[config.mk]
export PLATFORM = asap7
export DESIGN_NAME = mem_arbiter
export DESIGN_NICKNAME = d
export VERILOG_FILES = /design/src/rtl/mem_arbiter_pkg.sv /design/src/rtl/mem_arb_pick.sv /design/src/rtl/mem_arbiter.sv
export SDC_FILE = /design/constraint.sdc
export NUM_CORES = 1
export LEC_CHECK = 0
export BUFFER_PORTS_ARGS = -buffer_cell BUFx4_ASAP7_75t_R
export CAP_MARGIN = 20
export CELL_PAD_IN_SITES_DETAIL_PLACEMENT = 0
export CELL_PAD_IN_SITES_GLOBAL_PLACEMENT = 1
export CORE_ASPECT_RATIO = 0.6
export CORE_MARGIN = 1
export CORE_UTILIZATION = 34
export CORNER = WC
export CTS_BUF_LIST = BUFx8_ASAP7_75t_R BUFx16f_ASAP7_75t_R
export CTS_CLUSTER_DIAMETER = 30
export CTS_CLUSTER_SIZE = 14
export DETAILED_ROUTE_END_ITERATION = 8
export PLACE_DENSITY_LB_ADDON = 0.1
export SYNTH_ARGS = -nofsm -noshare
export SYNTH_HDL_FRONTEND = slang
export SYNTH_SLANG_ARGS = --single-unit
export TNS_END_PERCENT = 50
[constraint.sdc]
# times in ps, capacitances in fF
create_clock -name clk -period 390 [get_ports clk]
set_input_delay 58.5 -clock clk [delete_from_list [all_inputs] [get_ports clk]]
set_output_delay 58.5 -clock clk [all_outputs]
set_load 5 [all_outputs]
[src/rtl/mem_arbiter_pkg.sv]
// Purpose: shared types and constants for the two-requester memory arbiter.
// Latency: n/a (declarations only).
// Backpressure: n/a. Optional round-robin arbitration is enabled by MEM_ARB_ROUND_ROBIN_EN.
package mem_arbiter_pkg;

    // FSM state encoding
    localparam logic [2:0] ST_IDLE     = 3'd0;
    localparam logic [2:0] ST_REQ_IFU  = 3'd1;
    localparam logic [2:0] ST_WAIT_IFU = 3'd2;
    localparam logic [2:0] ST_REQ_LSU  = 3'd3;
    localparam logic [2:0] ST_WAIT_LSU = 3'd4;

    typedef enum logic [2:0] {
        IDLE     = ST_IDLE,
        REQ_IFU  = ST_REQ_IFU,
        WAIT_IFU = ST_WAIT_IFU,
        REQ_LSU  = ST_REQ_LSU,
        WAIT_LSU = ST_WAIT_LSU
    } arb_state_t;

    // Requester identifiers, also the encoding of last_grant
    localparam logic REQ_ID_IFU = 1'b0;
    localparam logic REQ_ID_LSU = 1'b1;

    // Byte-enable width on the memory side
    localparam int MASK_W = 4;

endpackage

[src/rtl/mem_arb_pick.sv]
// Purpose: combinational grant selection between IFU and LSU (round-robin if MEM_ARB_ROUND_ROBIN_EN, else LSU priority).
// Latency: zero, purely combinational.
// Backpressure: none; a lone requester is always granted, at most one grant is ever asserted.
module mem_arb_pick
    import mem_arbiter_pkg::*;
(
    input  logic ifu_valid,
    input  logic lsu_valid,
    input  logic last_grant,
    output logic grant_ifu,
    output logic grant_lsu
);

    logic prefer_lsu;

`ifdef MEM_ARB_ROUND_ROBIN_EN
    // On contention the requester that did not win last time goes next
    assign prefer_lsu = (last_grant == REQ_ID_IFU);
`else
    // Fixed priority: loads/stores always beat instruction fetch
    logic last_grant_unused;
    assign last_grant_unused = last_grant;
    assign prefer_lsu        = 1'b1;
`endif

    // LSU wins when alone or preferred; IFU takes whatever LSU did not
    always_comb begin
        grant_lsu = lsu_valid & (~ifu_valid | prefer_lsu);
        grant_ifu = ifu_valid & ~grant_lsu;
    end

endmodule

[src/rtl/mem_arbiter.sv]
// Purpose: arbitrates IFU and LSU onto one memory port, one transaction at a time (MEM_ARB_ROUND_ROBIN_EN selects round-robin).
// Latency: accept -> mem request next cycle; response passed through combinationally in the cycle mem_rsp_valid arrives.
// Backpressure: requests are accepted only in IDLE; mem request fields held stable until mem_req_ready.
module mem_arbiter
    import mem_arbiter_pkg::*;
#(
    parameter int unsigned DATA_LEN = 32
) (
    input  logic                clk,
    input  logic                rst_n,
    input  logic                ifu_req_valid,
    output logic                ifu_req_ready,
    input  logic [DATA_LEN-1:0] ifu_addr,
    output logic                ifu_rsp_valid,
    output logic [DATA_LEN-1:0] ifu_rdata,
    input  logic                lsu_req_valid,
    output logic                lsu_req_ready,
    input  logic [DATA_LEN-1:0] lsu_addr,
    input  logic                lsu_wen,
    input  logic [DATA_LEN-1:0] lsu_wdata,
    input  logic [MASK_W-1:0]   lsu_wmask,
    output logic                lsu_rsp_valid,
    output logic [DATA_LEN-1:0] lsu_rdata,
    output logic                mem_req_valid,
    input  logic                mem_req_ready,
    output logic [DATA_LEN-1:0] mem_addr,
    output logic                mem_wen,
    output logic [DATA_LEN-1:0] mem_wdata,
    output logic [MASK_W-1:0]   mem_wmask,
    input  logic                mem_rsp_valid,
    input  logic [DATA_LEN-1:0] mem_rdata,
    output logic                busy
);

    arb_state_t          state_q, state_d;
    logic [DATA_LEN-1:0] addr_q, addr_d;
    logic [DATA_LEN-1:0] wdata_q, wdata_d;
    logic [MASK_W-1:0]   wmask_q, wmask_d;
    logic                wen_q, wen_d;
    logic                last_grant_q, last_grant_d;
    logic                grant_ifu, grant_lsu;

    mem_arb_pick u_pick (
        .ifu_valid  (ifu_req_valid),
        .lsu_valid  (lsu_req_valid),
        .last_grant (last_grant_q),
        .grant_ifu  (grant_ifu),
        .grant_lsu  (grant_lsu)
    );

    // Handshake and memory-side outputs come straight from state and captured request
    assign ifu_req_ready = (state_q == IDLE) & grant_ifu;
    assign lsu_req_ready = (state_q == IDLE) & grant_lsu;
    assign mem_addr      = addr_q;
    assign mem_wen       = wen_q;
    assign mem_wdata     = wdata_q;
    assign mem_wmask     = wmask_q;
    assign ifu_rdata     = mem_rdata;
    assign lsu_rdata     = mem_rdata;
    assign busy          = (state_q != IDLE);

    // Next-state, request capture and response steering
    always_comb begin
        state_d       = state_q;
        addr_d        = addr_q;
        wen_d         = wen_q;
        wdata_d       = wdata_q;
        wmask_d       = wmask_q;
        last_grant_d  = last_grant_q;
        mem_req_valid = 1'b0;
        ifu_rsp_valid = 1'b0;
        lsu_rsp_valid = 1'b0;
        unique case (state_q)
            IDLE: begin
                // Stray mem_rsp_valid is deliberately ignored here
                if (grant_ifu) begin
                    state_d      = REQ_IFU;
                    addr_d       = ifu_addr;
                    wen_d        = 1'b0;
                    wdata_d      = '0;
                    wmask_d      = '0;
                    last_grant_d = REQ_ID_IFU;
                end else if (grant_lsu) begin
                    state_d      = REQ_LSU;
                    addr_d       = lsu_addr;
                    wen_d        = lsu_wen;
                    wdata_d      = lsu_wdata;
                    wmask_d      = lsu_wmask;
                    last_grant_d = REQ_ID_LSU;
                end
            end
            REQ_IFU: begin
                mem_req_valid = 1'b1;
                if (mem_req_ready) begin
                    // A response in the same cycle as the accept finishes immediately
                    ifu_rsp_valid = mem_rsp_valid;
                    state_d       = mem_rsp_valid ? IDLE : WAIT_IFU;
                end
            end
            WAIT_IFU: begin
                if (mem_rsp_valid) begin
                    ifu_rsp_valid = 1'b1;
                    state_d       = IDLE;
                end
            end
            REQ_LSU: begin
                mem_req_valid = 1'b1;
                if (mem_req_ready) begin
                    lsu_rsp_valid = mem_rsp_valid;
                    state_d       = mem_rsp_valid ? IDLE : WAIT_LSU;
                end
            end
            WAIT_LSU: begin
                if (mem_rsp_valid) begin
                    lsu_rsp_valid = 1'b1;
                    state_d       = IDLE;
                end
            end
            default: state_d = IDLE;
        endcase
    end

    // State and captured request registers; reset abandons any open transaction
    always_ff @(posedge clk or negedge rst_n) begin
        if (!rst_n) begin
            state_q      <= IDLE;
            addr_q       <= '0;
            wen_q        <= 1'b0;
            wdata_q      <= '0;
            wmask_q      <= '0;
            last_grant_q <= REQ_ID_IFU;
        end else begin
            state_q      <= state_d;
            addr_q       <= addr_d;
            wen_q        <= wen_d;
            wdata_q      <= wdata_d;
            wmask_q      <= wmask_d;
            last_grant_q <= last_grant_d;
        end
    end

endmodule

### Word level (Yosys, flattened, before mapping)

Cells that the tools add are included.

* output and inout port bits: 139
* register bits after elaboration: 72
* input bits: 139
* word-level logic and storage cells: 45

* eq/ne operators: 8
* multiplexer cells: 21
* bitwise gates (word level): 4
* reductions and logical operators: 7

Operators by type and width (count)
* $mux W32: 4
* $mux W3: 6
* $pmux W3 S4: 1
* $mux W4: 2
* $eq A3 B2 Y1 const B: 2
* $mux W1: 5
* $ne A2 B2 Y1 const B: 2
* $pmux W1 S2: 2
* $reduce_and A4 Y1: 1
* $reduce_or A2 Y1: 2
* $and A1 B1 Y1: 3
* $eq A3 B1 Y1 const B: 1
* $eq A3 B3 Y1 const B: 1
* $logic_not A3 Y1: 1
* $ne A3 B3 Y1 const B: 1
* $reduce_bool A3 Y1: 1
* $mux W2: 1
* $ne A2 B1 Y1 const B: 1
* $reduce_and A2 Y1: 1
* $reduce_bool A2 Y1: 1
* $not A1 Y1: 1

### Longest topological paths before layout

Gate-level depths: netlist (run 1).

* word-level depth: 4
* gate-level depth with buffers: 6
* mapped depth without buffers: 3

### Cells and area by module

From an unflattened synthesis (run 1), not the netlist that was laid out.

* cells, all modules: 429
* area total of the unflattened synthesis: 57.781 um2

Modules (own cells, without submodules)
* mem_arbiter: times used 1, area each 57.504 um2, sequential area each 27.673 um2, cells an instance 426
* mem_arb_pick: times used 1, area each 0.277 um2, sequential area each 0.000 um2, cells an instance 3

### Worst setup path after synthesis (run 1)

Ideal clock, no wire load.

* path kind: register to output
* start point: register state_q[1]
* end point: output port ifu_req_ready
* stages on the path, launching flop included: 5
* path buffers: 2
* slack: 19.5 ps
* arrival: 312.0 ps
* cells stage by stage: DFFASRHQNx1 AND3x2 BUFx3 BUFx3 AND3x1

* cells in the longest elaborated chain, start to end: 2

Ends and longest elaborated chain
* start, declared: RTL line mem_arbiter.sv:35 `arb_state_t state_q, state_d;`
* start signal, assigned: RTL line mem_arbiter.sv:133 `state_q <= state_d;`
* $logic_not A3 Y1: RTL line mem_arbiter.sv:52 `assign ifu_req_ready = (state_q == IDLE) & grant_ifu;`
* $and A1 B1 Y1: RTL line mem_arbiter.sv:52
* end, declared: RTL line mem_arbiter.sv:12 `output logic ifu_req_ready,`

Every way passes these cells.

### Worst setup path after layout (run 1)

* start point: register state_q[1]
* end point: output port ifu_rsp_valid

* cells in the longest elaborated chain, start to end: 2
* elaborated cells between the ends (all ways): 3
* those cells by class: eq/ne: 2; mux: 1

Ends and longest elaborated chain
* $eq A3 B2 Y1 or $eq A3 B1 Y1 (tied branches): RTL line mem_arbiter.sv:73 `unique case (state_q)`
* $pmux W1 S2 (*): RTL line mem_arbiter.sv:73
* end, declared: RTL line mem_arbiter.sv:14 `output logic ifu_rsp_valid,`

Every way passes the cells marked *; elsewhere a longest branch is shown, timed or not.

==> results of run 1 <==
-- worst min path at each step --
| stage | startpoint | to | slack, ps | depth (start not counted) |
|---|---|---|---|---|
| detailed placement | rst_n | mem_wmask[2] | 97 | 1 |
| finish | rst_n | mem_wmask[2] | 6 | 1 |
| global placement | rst_n | mem_wmask[1] | 97 | 1 |
| floorplan | rst_n | mem_addr[0] | 30 | 0 |
| CTS | rst_n | mem_wmask[2] | 9 | 1 |
| global route | rst_n | mem_wmask[1] | 8 | 1 |
-- power by group through the flow --
stage	clock, W	combinational, W	sequential [W]
2_1_floorplan	0	0.000514	0.000310
3_3_place_gp	0	0.000642	0.000310
3_5_place_dp	0	0.000644	0.000311
4_1_cts	0.000140	0.000665	0.000307
5_1_grt	0.000146	0.000690	0.000310
6_report	0.000136	0.000663	0.000307
-- area by class of cell --
cell class / instances / area share
Tie cell: 72 / 0.03856
Clock inverter: 5 / 0.004821
Timing Repair Buffer: 203 / 0.2573
Multi-Input combinational cell: 185 / 0.2741
Tap cell: 76 / 0.02714
Clock buffer: 10 / 0.02142
Sequential cell: 72 / 0.3342
Inverter: 77 / 0.04249
-- layer usage --
layer	track usage	routed length [um]	up-vias
M1	-	-	1716
M2	0.2087	736	2645
M3	0.1288	675	371
M4	0.04020	196	160
M5	0.03049	101	47
M6	0.004232	6	0
M7	0	0	-
-- state kept, by name, summed over array words and instances, names as in the netlist --
signal     cells
mem_addr      32
mem_wdata     32
mem_wmask      4
state_q        3
mem_wen        1
-- synth_stat cells --
cell                     number
BUFx2_ASAP7_75t_R           129
INVx1_ASAP7_75t_R            77
DFFASRHQNx1_ASAP7_75t_R      72
AO32x1_ASAP7_75t_R           38
AND3x1_ASAP7_75t_R           36
OA21x2_ASAP7_75t_R           34
AO21x1_ASAP7_75t_R           33
OA31x2_ASAP7_75t_R           32
BUFx3_ASAP7_75t_R             7
AND2x2_ASAP7_75t_R            4
BUFx6f_ASAP7_75t_R            3
OA211x2_ASAP7_75t_R           2
AND3x2_ASAP7_75t_R            1
AND4x1_ASAP7_75t_R            1
NAND2x2_ASAP7_75t_R           1
NOR2x1_ASAP7_75t_R            1
OR2x6_ASAP7_75t_R             1
OR3x1_ASAP7_75t_R             1
TIEHIx1_ASAP7_75t_R           1
-- through the flow --
step / hold WS, ps / area (sq um)
floorplan: 30.25 / 66.48
global placement: 97.29 / 78.48
detailed placement: 97.41 / 78.48
CTS: 9.061 / 81.52
global route: 8.097 / 81.66
finish: 6.386 / 81.66
-- repair_timing --
action                     4_1_cts  5_1_grt
pin swaps                        1        2
resized for setup               18        5
setup endpoints to repair        5        5
cloned                           0        0
setup buffers                    3        1
-- critical path, stage by stage (launching register included) --
cell                     delay [ps]
DFFASRHQNx1_ASAP7_75t_R         100
BUFx3_ASAP7_75t_R                43
BUFx6f_ASAP7_75t_R               28
AND3x1_ASAP7_75t_R               23
OA211x2_ASAP7_75t_R              50
BUFx6f_ASAP7_75t_R               33
-- cell families after synthesis --
family | Yosys count
compound gates | 139
buf+inv | 216
simple gates | 46
flops | 72
other cells | 1
==> results.py, run 1 <==
metrics = {
    "status": {
        "run_status": "complete, but fails checks",
        "failed_checks": "setup timing",
    },
    "yosys": {
        "synth_warnings": 1,
        "netlist_instances": 474,
        "yosysSeqAreaShare": 0.4306,
        "yosys.area_share.xor_xnor": 0,
        "synthDominantCellAreaShare": 0.4306,
        "postSynthRegisterBits": 72,
        "synth-simple-area-share": 0.06625,
        "syn_avg_cell_area_sq_um": 0.1337,
        "top_cells_by_area_in_the_synthesized_netlist": "DFFASRHQNx1_ASAP7_75t_R, BUFx2_ASAP7_75t_R, OA31x2_ASAP7_75t_R",
        "syn-cell-area_sq_um": 63.38,
        "post_synthesis_share_of_cell_area_spent_on_full_adders_half_adders_and_majority_gates": 0,
        "synthDominantAreaCellType": "DFFASRHQNx1_ASAP7_75t_R",
        "synth_compound_area_frac": 0.2843,
        "synth_comb_area_leader": "compound AO/OA/AOI/OAI gates",
        "post_synth_num_cell_types": 19,
    },
    "timing": {
        "hold_violations": 0,
        "rsz_0062_raised_after_global_routing": "yes",
        "skew_ps": 4.147,
        "postLayoutSetupSlackWorst_ps": -22.00,
        "worst_slew_margin": 0.4073,
        "timing.fmax_mhz": 2427,
        "final-max-slew-violation-count": 0,
        "finalWorstPathRequiredPeriod_ps": 412.0,
        "worst-slew-pin-transition_ps": 189.7,
        "setup-tns-final_ps": -56.34,
        "min_period_over_period": 1.056,
        "setup_viol": 4,
    },
    "worst_setup_path": {
        "arrival_ps": 354,
        "critical_path.endpoint_type": "output pin",
        "worst_r2r_path_depth": 5,
        "regToRegSetupSlack_ps": 22,
        "required_ps": 332,
        "worstPathMaxFanout": 4,
        "r2r-end": "mem_addr[22]",
        "worst-setup-path-type": "reg -> out",
        "cp-start-kind": "flop",
        "critPathCapture": "ifu_rsp_valid",
        "cp_startpoint": "state_q[1]",
        "regToRegStartpoint": "state_q[0]",
    },
    "pwr": {
        "seq_power_share": 0.277,
        "p_clk_frac": 0.123,
        "power_switching_w": 0.0004330,
        "ir_drop_mv": 3.007,
        "p_leak_nw": 844.5,
        "fin_total_pwr_w": 0.001106,
        "sw_frac_of_total": 0.3914,
        "combPwrFrac": 0.600,
        "internal_power_w": 0.0006726,
        "power.density_cell_area_nw_per_um2": 13550,
    },
    "grt": {
        "grt_pass1_vias": 4531,
        "wire_length_of_the_first_global_routing_pass_mm": 2.539,
        "overflow_left_after_global_routing": 0,
        "grt_max_degree": 39,
        "gr-usage-all-layers": 0.08224,
    },
    "route": {
        "remaining_routing_drc_violations": 0,
        "finalWirelength_mm": 1.717,
        "drt_pass_1_iters": 4,
        "routedWlPerCell_um": 2.453,
        "via_per_inst": 7.056,
        "detailroute.via_count": 4939,
        "drt.antenna.violating_nets": 0,
        "drt-initial-drc-count": 140,
    },
    "clock_tree": {
        "clk_path_buf_depth": 2,
        "cts_tree": "done",
        "cts_num_sinks": 72,
        "tritoncts.num_buffers": 9,
        "worst_setup_hold_path_clk_slew_ps": 24,
        "cts-hold-fix-buffers": 0,
        "clk-insertion-delay-late_ps": 76,
        "ctsRootBufferMaster": "BUFx8_ASAP7_75t_R",
        "cts_htree_levels": 3,
    },
    "placement": {
        "place_hpwl_mm": 1.241,
        "dpl.cell_count": 681,
        "pre_cts_setup_slack_ps": 28.89,
        "buffer_ports.inserted": 181,
        "rd_place_congestion": 0.5425,
    },
    "finish": {
        "most_frequent_standard_cell_in_the_layout_excluding_fill_and_tap_cells": "BUFx4_ASAP7_75t_R",
        "antennaDiodeCount": 0,
        "layout.cells.most_common_list": "BUFx4_ASAP7_75t_R, INVx1_ASAP7_75t_R, DFFASRHQNx1_ASAP7_75t_R, TIEHIx1_ASAP7_75t_R, AO32x1_ASAP7_75t_R",
        "final.fill_count": 972,
        "final_layout_size_suffix_gt1_frac": 0.4776,
        "layoutNonFillerInstCount": 700,
        "layout-area-overhead-vs-synth_pct": 28.85,
        "finish.utilization": 0.4535,
        "register_area_sq_um": 27.29,
        "nets": 759,
        "area_of_combinational_cells_with_multiple_inputs_sq_um": 22.38,
    },
    "die": {
        "die_x_um": 19.63,
        "fp-row-count": 38,
        "die_area_sq_um": 246.8,
        "floorplan.core_area_sq_um": 180.1,
        "floorplan.initialDensity": 0.3520,
        "ios": 278,
        "die_height_um": 12.58,
    },
    "worst_hold_path": {
        "timing.hold.worst.class": "in -> async",
    },
    "run": {
        "max-cap-violations": 0,
    },
}
Power figures use the tool's default switching activity.
==> run 2: changes to the inputs <==
--- a/config.mk
+++ b/config.mk
@@ -5,18 +5,18 @@
 export SDC_FILE = /design/constraint.sdc
 export NUM_CORES = 1
 export LEC_CHECK = 0
-export BUFFER_PORTS_ARGS = -buffer_cell BUFx4_ASAP7_75t_R
 export CAP_MARGIN = 20
 export CELL_PAD_IN_SITES_DETAIL_PLACEMENT = 0
 export CELL_PAD_IN_SITES_GLOBAL_PLACEMENT = 1
 export CORE_ASPECT_RATIO = 0.6
 export CORE_MARGIN = 1
-export CORE_UTILIZATION = 34
+export CORE_UTILIZATION = 47
 export CORNER = WC
 export CTS_BUF_LIST = BUFx8_ASAP7_75t_R BUFx16f_ASAP7_75t_R
 export CTS_CLUSTER_DIAMETER = 30
 export CTS_CLUSTER_SIZE = 14
 export DETAILED_ROUTE_END_ITERATION = 8
+export DONT_BUFFER_PORTS = 1
 export PLACE_DENSITY_LB_ADDON = 0.1
 export SYNTH_ARGS = -nofsm -noshare
 export SYNTH_HDL_FRONTEND = slang
==> constraint.sdc (replaced) <==
# times in ps, capacitances in fF
create_clock -name clk -period 390 [get_ports clk]
set_input_delay 58.5 -clock clk [delete_from_list [all_inputs] [get_ports clk]]
set_output_delay 58.5 -clock clk [all_outputs]
set_load 0.5 [all_outputs]
==> results.py, run 2 (synthesis gave the netlist of run 1 again) <==
metrics = {
    "status": {
        "run_status": "completed",
    },
    "finish": {
        "nets": 629,
        "finish.utilization": 0.4947,
        "antennaDiodeCount": 0,
        "final_layout_size_suffix_gt1_frac": 0.3333,
        "most_frequent_standard_cell_in_the_layout_excluding_fill_and_tap_cells": "INVx1_ASAP7_75t_R",
        "layout.cells.most_common_list": "INVx1_ASAP7_75t_R, DFFASRHQNx1_ASAP7_75t_R, TIEHIx1_ASAP7_75t_R",
        "layout-area-overhead-vs-synth_pct": 4.026,
    },
    "worst_setup_path": {
        "regToRegStartpoint": "state_q[2]",
        "worst_r2r_path_depth": 5,
        "required_ps": 332,
        "arrival_ps": 324,
        "critical_path.endpoint_type": "output pin",
        "worstPathMaxFanout": 47,
        "worst-setup-path-type": "reg -> out",
        "cp-start-kind": "flop",
        "regToRegSetupSlack_ps": 41,
        "r2r-end": "mem_wmask[2]",
    },
    "route": {
        "routedWlPerCell_um": 2.538,
        "detailroute.via_count": 4271,
        "drt_pass_1_iters": 4,
        "finalWirelength_mm": 1.424,
        "drt.antenna.violating_nets": 0,
        "remaining_routing_drc_violations": 0,
        "drt-initial-drc-count": 103,
        "via_per_inst": 7.613,
    },
    "pwr": {
        "ir_drop_mv": 3.925,
        "power.density_cell_area_nw_per_um2": 12170,
        "p_leak_nw": 546.5,
    },
    "clock_tree": {
        "tritoncts.num_buffers": 9,
        "worst_setup_hold_path_clk_slew_ps": 24,
        "cts_htree_levels": 3,
        "clk-insertion-delay-late_ps": 75,
        "post_cts.repair.setup_buffers": 0,
        "cts_tree": "done",
        "cts_num_sinks": 72,
        "clk_path_buf_depth": 2,
        "ctsRootBufferMaster": "BUFx8_ASAP7_75t_R",
    },
    "grt": {
        "wire_length_of_the_first_global_routing_pass_mm": 2.119,
        "grt_max_degree": 74,
        "grt_pass1_vias": 3996,
        "gr-usage-all-layers": 0.09051,
        "overflow_left_after_global_routing": 0,
    },
    "placement": {
        "pre_cts_setup_slack_ps": 57.42,
        "place_hpwl_um": 954.2,
        "buffer_ports.inserted": 0,
        "rd_place_congestion": 0.5525,
    },
    "worst_hold_path": {
        "timing.hold.worst.class": "in -> reg",
        "number_of_cells_on_the_worst_hold_path": 2,
        "hold_start": "mem_req_ready",
        "worstHoldEndpoint": "state_q[0]",
    },
    "die": {
        "die_x_um": 16.99,
        "fp-row-count": 33,
        "ios": 278,
        "floorplan.core_area_sq_um": 133.3,
        "die_area_sq_um": 186.8,
        "die_height_um": 11.00,
        "floorplan.initialDensity": 0.4755,
    },
    "timing": {
        "worst-slew-pin-transition_ps": 170.0,
        "min_period_over_period": 0.9810,
        "setup_viol": 0,
        "finalWorstPathRequiredPeriod_ps": 382.6,
        "hold_violations": 0,
        "worst_slew_margin": 0.4687,
        "skew_ps": 3.515,
        "postLayoutSetupSlackWorst_ps": 7.405,
        "timing.fmax_mhz": 2614,
        "rsz_0062_raised_after_global_routing": "yes",
        "final-max-slew-violation-count": 0,
    },
    "run": {
        "max-cap-violations": 0,
    },
}
run 2: layout make-up:
cell class | count | area (sq um)
Multi-Input combinational cell | 185 | 22.22
Tie cell | 72 | 3.149
Sequential cell | 72 | 27.29
Tap cell | 66 | 1.925
Clock inverter | 6 | 0.4228
Timing Repair Buffer | 73 | 5.774
Clock buffer | 10 | 1.750
Fill cell | 710 | 67.35
Inverter | 77 | 3.397
run 2: power by group:
| part | total (W) | switching [W] | internal, W | leakage [nW] |
|---|---|---|---|---|
| clock network | 0.000136 | 0.0000632 | 0.0000724 | 39.0 |
| registers | 0.000306 | 0.0000213 | 0.000284 | 172 |
| logic | 0.000361 | 0.000171 | 0.000190 | 336 |
| total | 0.000803 | 0.000256 | 0.000546 | 547 |
run 2: worst max-delay path, cell delays in order (launching register included):
cell and delay, ps:
DFFASRHQNx1_ASAP7_75t_R 89, AND3x2_ASAP7_75t_R 63, BUFx12f_ASAP7_75t_R 44, AND3x1_ASAP7_75t_R 44
run 2: routing by layer:
metal | wire [um] | up-vias | global-route usage
M5 | 121 | 21 | 0.04292
M2 | 520 | 2225 | 0.2087
M6 | 4 | 0 | 0.003078
M1 | - | 1457 | -
M7 | 0 | - | 0
M4 | 217 | 179 | 0.04918
M3 | 561 | 389 | 0.1501
run 2: metrics by stage:
stage	power [W]	instances	area (sq um)	hold WS, ps	setup TNS, ps
3_5_place_dp	0.0006316	483	58.95	31.79	0
2_1_floorplan	0.0006633	545	66.48	30.25	0
5_1_grt	0.0008380	561	65.93	2.174	-11.53
3_3_place_gp	0.0006293	483	58.95	32.18	0
6_report	0.0008027	561	65.93	5.117	0
4_1_cts	0.0008065	559	65.71	0.01527	0
run 2: worst max-delay path by stage:
stage / from / to / slack (ps) / cells after the start
6_report: state_q[2] / ifu_req_ready / 7 / 3
5_1_grt: state_q[2] / ifu_req_ready / -6 / 3
4_1_cts: state_q[2] / ifu_req_ready / 1 / 3
3_5_place_dp: state_q[2] / mem_addr[30] / 57 / 4
3_3_place_gp: lsu_req_valid / mem_addr[8] / 62 / 4
2_1_floorplan: state_q[1] / mem_addr[15] / 43 / 5
run 2: repair_timing:
item / 4_1_cts / 5_1_grt
hold buffers: 60 / 2
endpoints found under the setup margin: 3 / 3
endpoints found under the hold margin: 110 / 2
pin swaps: 0 / 0
==> run 3: changes to the inputs <==
--- a/config.mk
+++ b/config.mk
@@ -17,7 +17,10 @@
 export CTS_CLUSTER_SIZE = 14
 export DETAILED_ROUTE_END_ITERATION = 8
 export DONT_BUFFER_PORTS = 1
+export GPL_ROUTABILITY_DRIVEN = 1
+export MAX_ROUTING_LAYER = M5
 export PLACE_DENSITY_LB_ADDON = 0.1
+export RECOVER_POWER = 25
 export SYNTH_ARGS = -nofsm -noshare
 export SYNTH_HDL_FRONTEND = slang
 export SYNTH_SLANG_ARGS = --single-unit
==> results.py, run 3 (synthesis gave the netlist of run 1 again) <==
metrics = {
    "status": {
        "run_status": "complete, but fails checks",
        "failed_checks": "slew limit",
    },
    "clock_tree": {
        "ctsRootBufferMaster": "BUFx8_ASAP7_75t_R",
        "worst_setup_hold_path_clk_slew_ps": 24,
        "cts_num_sinks": 72,
        "tritoncts.num_buffers": 9,
        "clk-insertion-delay-late_ps": 75,
        "post_cts.repair.setup_buffers": 0,
        "clk_path_buf_depth": 2,
        "cts_tree": "done",
        "cts_htree_levels": 3,
    },
    "route": {
        "finalWirelength_mm": 1.426,
        "drt-initial-drc-count": 80,
        "detailroute.via_count": 4252,
        "remaining_routing_drc_violations": 0,
        "via_per_inst": 7.460,
        "drt_pass_1_iters": 4,
        "drt.antenna.violating_nets": 0,
        "routedWlPerCell_um": 2.502,
    },
    "timing": {
        "finalWorstPathRequiredPeriod_ps": 385.3,
        "final-max-slew-violation-count": 73,
        "min_period_over_period": 0.9878,
        "skew_ps": 3.829,
        "rsz_0062_raised_after_global_routing": "yes",
        "timing.fmax_mhz": 2596,
        "worst-slew-pin-transition_ps": 509.4,
        "worst_slew_margin": -0.5920,
        "hold_violations": 0,
        "setup_viol": 0,
    },
    "grt": {
        "wire_length_of_the_first_global_routing_pass_mm": 2.124,
        "gr-usage-all-layers": 0.1177,
        "grt_max_degree": 74,
        "grt_pass1_vias": 3967,
        "overflow_left_after_global_routing": 0,
    },
    "placement": {
        "place_hpwl_um": 949.2,
        "dpl.cell_count": 485,
        "buffer_ports.inserted": 0,
        "rd_place_congestion": 0.5907,
    },
    "finish": {
        "layoutNonFillerInstCount": 570,
        "layout-area-overhead-vs-synth_pct": 4.762,
        "layout.cells.most_common_list": "BUFx2_ASAP7_75t_R, INVx1_ASAP7_75t_R, DFFASRHQNx1_ASAP7_75t_R, TIEHIx1_ASAP7_75t_R, AO32x1_ASAP7_75t_R",
        "final_layout_size_suffix_gt1_frac": 0.3472,
        "finish.utilization": 0.4982,
        "antennaDiodeCount": 0,
        "nets": 638,
        "most_frequent_standard_cell_in_the_layout_excluding_fill_and_tap_cells": "BUFx2_ASAP7_75t_R",
        "final.fill_count": 681,
    },
    "pwr": {
        "combPwrFrac": 0.457,
        "internal_power_w": 0.0005493,
        "p_clk_frac": 0.166,
        "power.density_cell_area_nw_per_um2": 12230,
        "sw_frac_of_total": 0.3226,
        "seq_power_share": 0.377,
        "ir_drop_mv": 3.065,
        "power_switching_w": 0.0002619,
        "p_leak_nw": 553.7,
    },
    "worst_setup_path": {
        "worstPathMaxFanout": 29,
        "required_ps": 332,
        "critical_path.endpoint_type": "output pin",
        "cp-start-kind": "flop",
        "worst-setup-path-type": "reg -> out",
        "arrival_ps": 327,
    },
    "die": {
        "ios": 278,
        "die_height_um": 11.00,
        "floorplan.initialDensity": 0.4755,
        "fp-row-count": 33,
        "floorplan.core_area_sq_um": 133.3,
        "die_x_um": 16.99,
        "die_area_sq_um": 186.8,
    },
    "worst_hold_path": {
        "timing.hold.worst.class": "in -> reg",
    },
    "run": {
        "max-cap-violations": 0,
    },
}
run 3: changes by cell type in the layout (fill, tap and decap cells not counted), moves of 2 or more:
cell                previous run  this run
BUFx6f_ASAP7_75t_R             1         3
BUFx2_ASAP7_75t_R             66        76
INVx5_ASAP7_75t_R              0         2
BUFx8_ASAP7_75t_R             11         9
run 3: final timing paths:
kind,cells past startpoint,slack [ps],end,start
min in group asynchronous,2,113,mem_addr[27],rst_n
max,3,5,ifu_req_ready,state_q[0]
max reg2reg,5,41,mem_wdata[11],state_q[0]
min reg2reg,2,102,mem_wdata[2],mem_wdata[2]
min,1,3,mem_wdata[20],lsu_req_valid
max in group asynchronous,2,160,mem_wdata[29],rst_n
run 3: final cells by class:
type / count / area (sq um) / area share
timing repair buffer: 82 / 6.269 / 0.09442
tap: 66 / 1.925 / 0.02899
inverter: 77 / 3.397 / 0.05116
clock inverter: 7 / 0.5686 / 0.008564
multi-input combinational: 185 / 22.22 / 0.3347
tie: 72 / 3.149 / 0.04743
clock buffer: 9 / 1.575 / 0.02372
sequential: 72 / 27.29 / 0.4111
run 3: repair_timing:
action | 4_1_cts | 5_1_grt
setup endpoints to repair | 3 | 3
hold endpoints to repair | 110 | 5
hold buffers | 68 | 1
run 3: through the flow:
stage          worst slack, ps  total power, W  instance area (sq um)  TNS (ps)  hold WS, ps
2_1_floorplan            43.44       0.0006633                  66.48         0        30.25
6_report                 4.749       0.0008118                  66.40         0        3.285
4_1_cts                 -7.604       0.0008147                  66.34    -18.51       0.4275
3_3_place_gp             62.03       0.0006314                  59.09         0        32.47
5_1_grt                 -8.847       0.0008463                  66.40    -19.39        1.716
3_5_place_dp             56.48       0.0006331                  59.09         0        32.87
run 3: power by group through the flow:
| stage | clock, W | combinational [W] | sequential, W |
|---|---|---|---|
| final | 0.000135 | 0.000371 | 0.000306 |
| after global routing | 0.000142 | 0.000395 | 0.000310 |
| after CTS | 0.000138 | 0.000371 | 0.000306 |
| after detailed placement | 0 | 0.000324 | 0.000309 |
| after global placement | 0 | 0.000322 | 0.000309 |
| after floorplan | 0 | 0.000353 | 0.000310 |
run 3: critical path, stage by stage (launching register included):
cell                     delay [ps]
DFFASRHQNx1_ASAP7_75t_R          89
AND3x2_ASAP7_75t_R               63
BUFx6f_ASAP7_75t_R               50
AND3x1_ASAP7_75t_R               45
run 3: metal layers:
layer  wire length, um  track usage  part of all wire
M7                   0            -                 0
M6                   0            -                 0
M5                 137      0.04956             0.096
M4                 202      0.04749              0.14
M3                 558       0.1485              0.39
M2                 528       0.2072              0.37
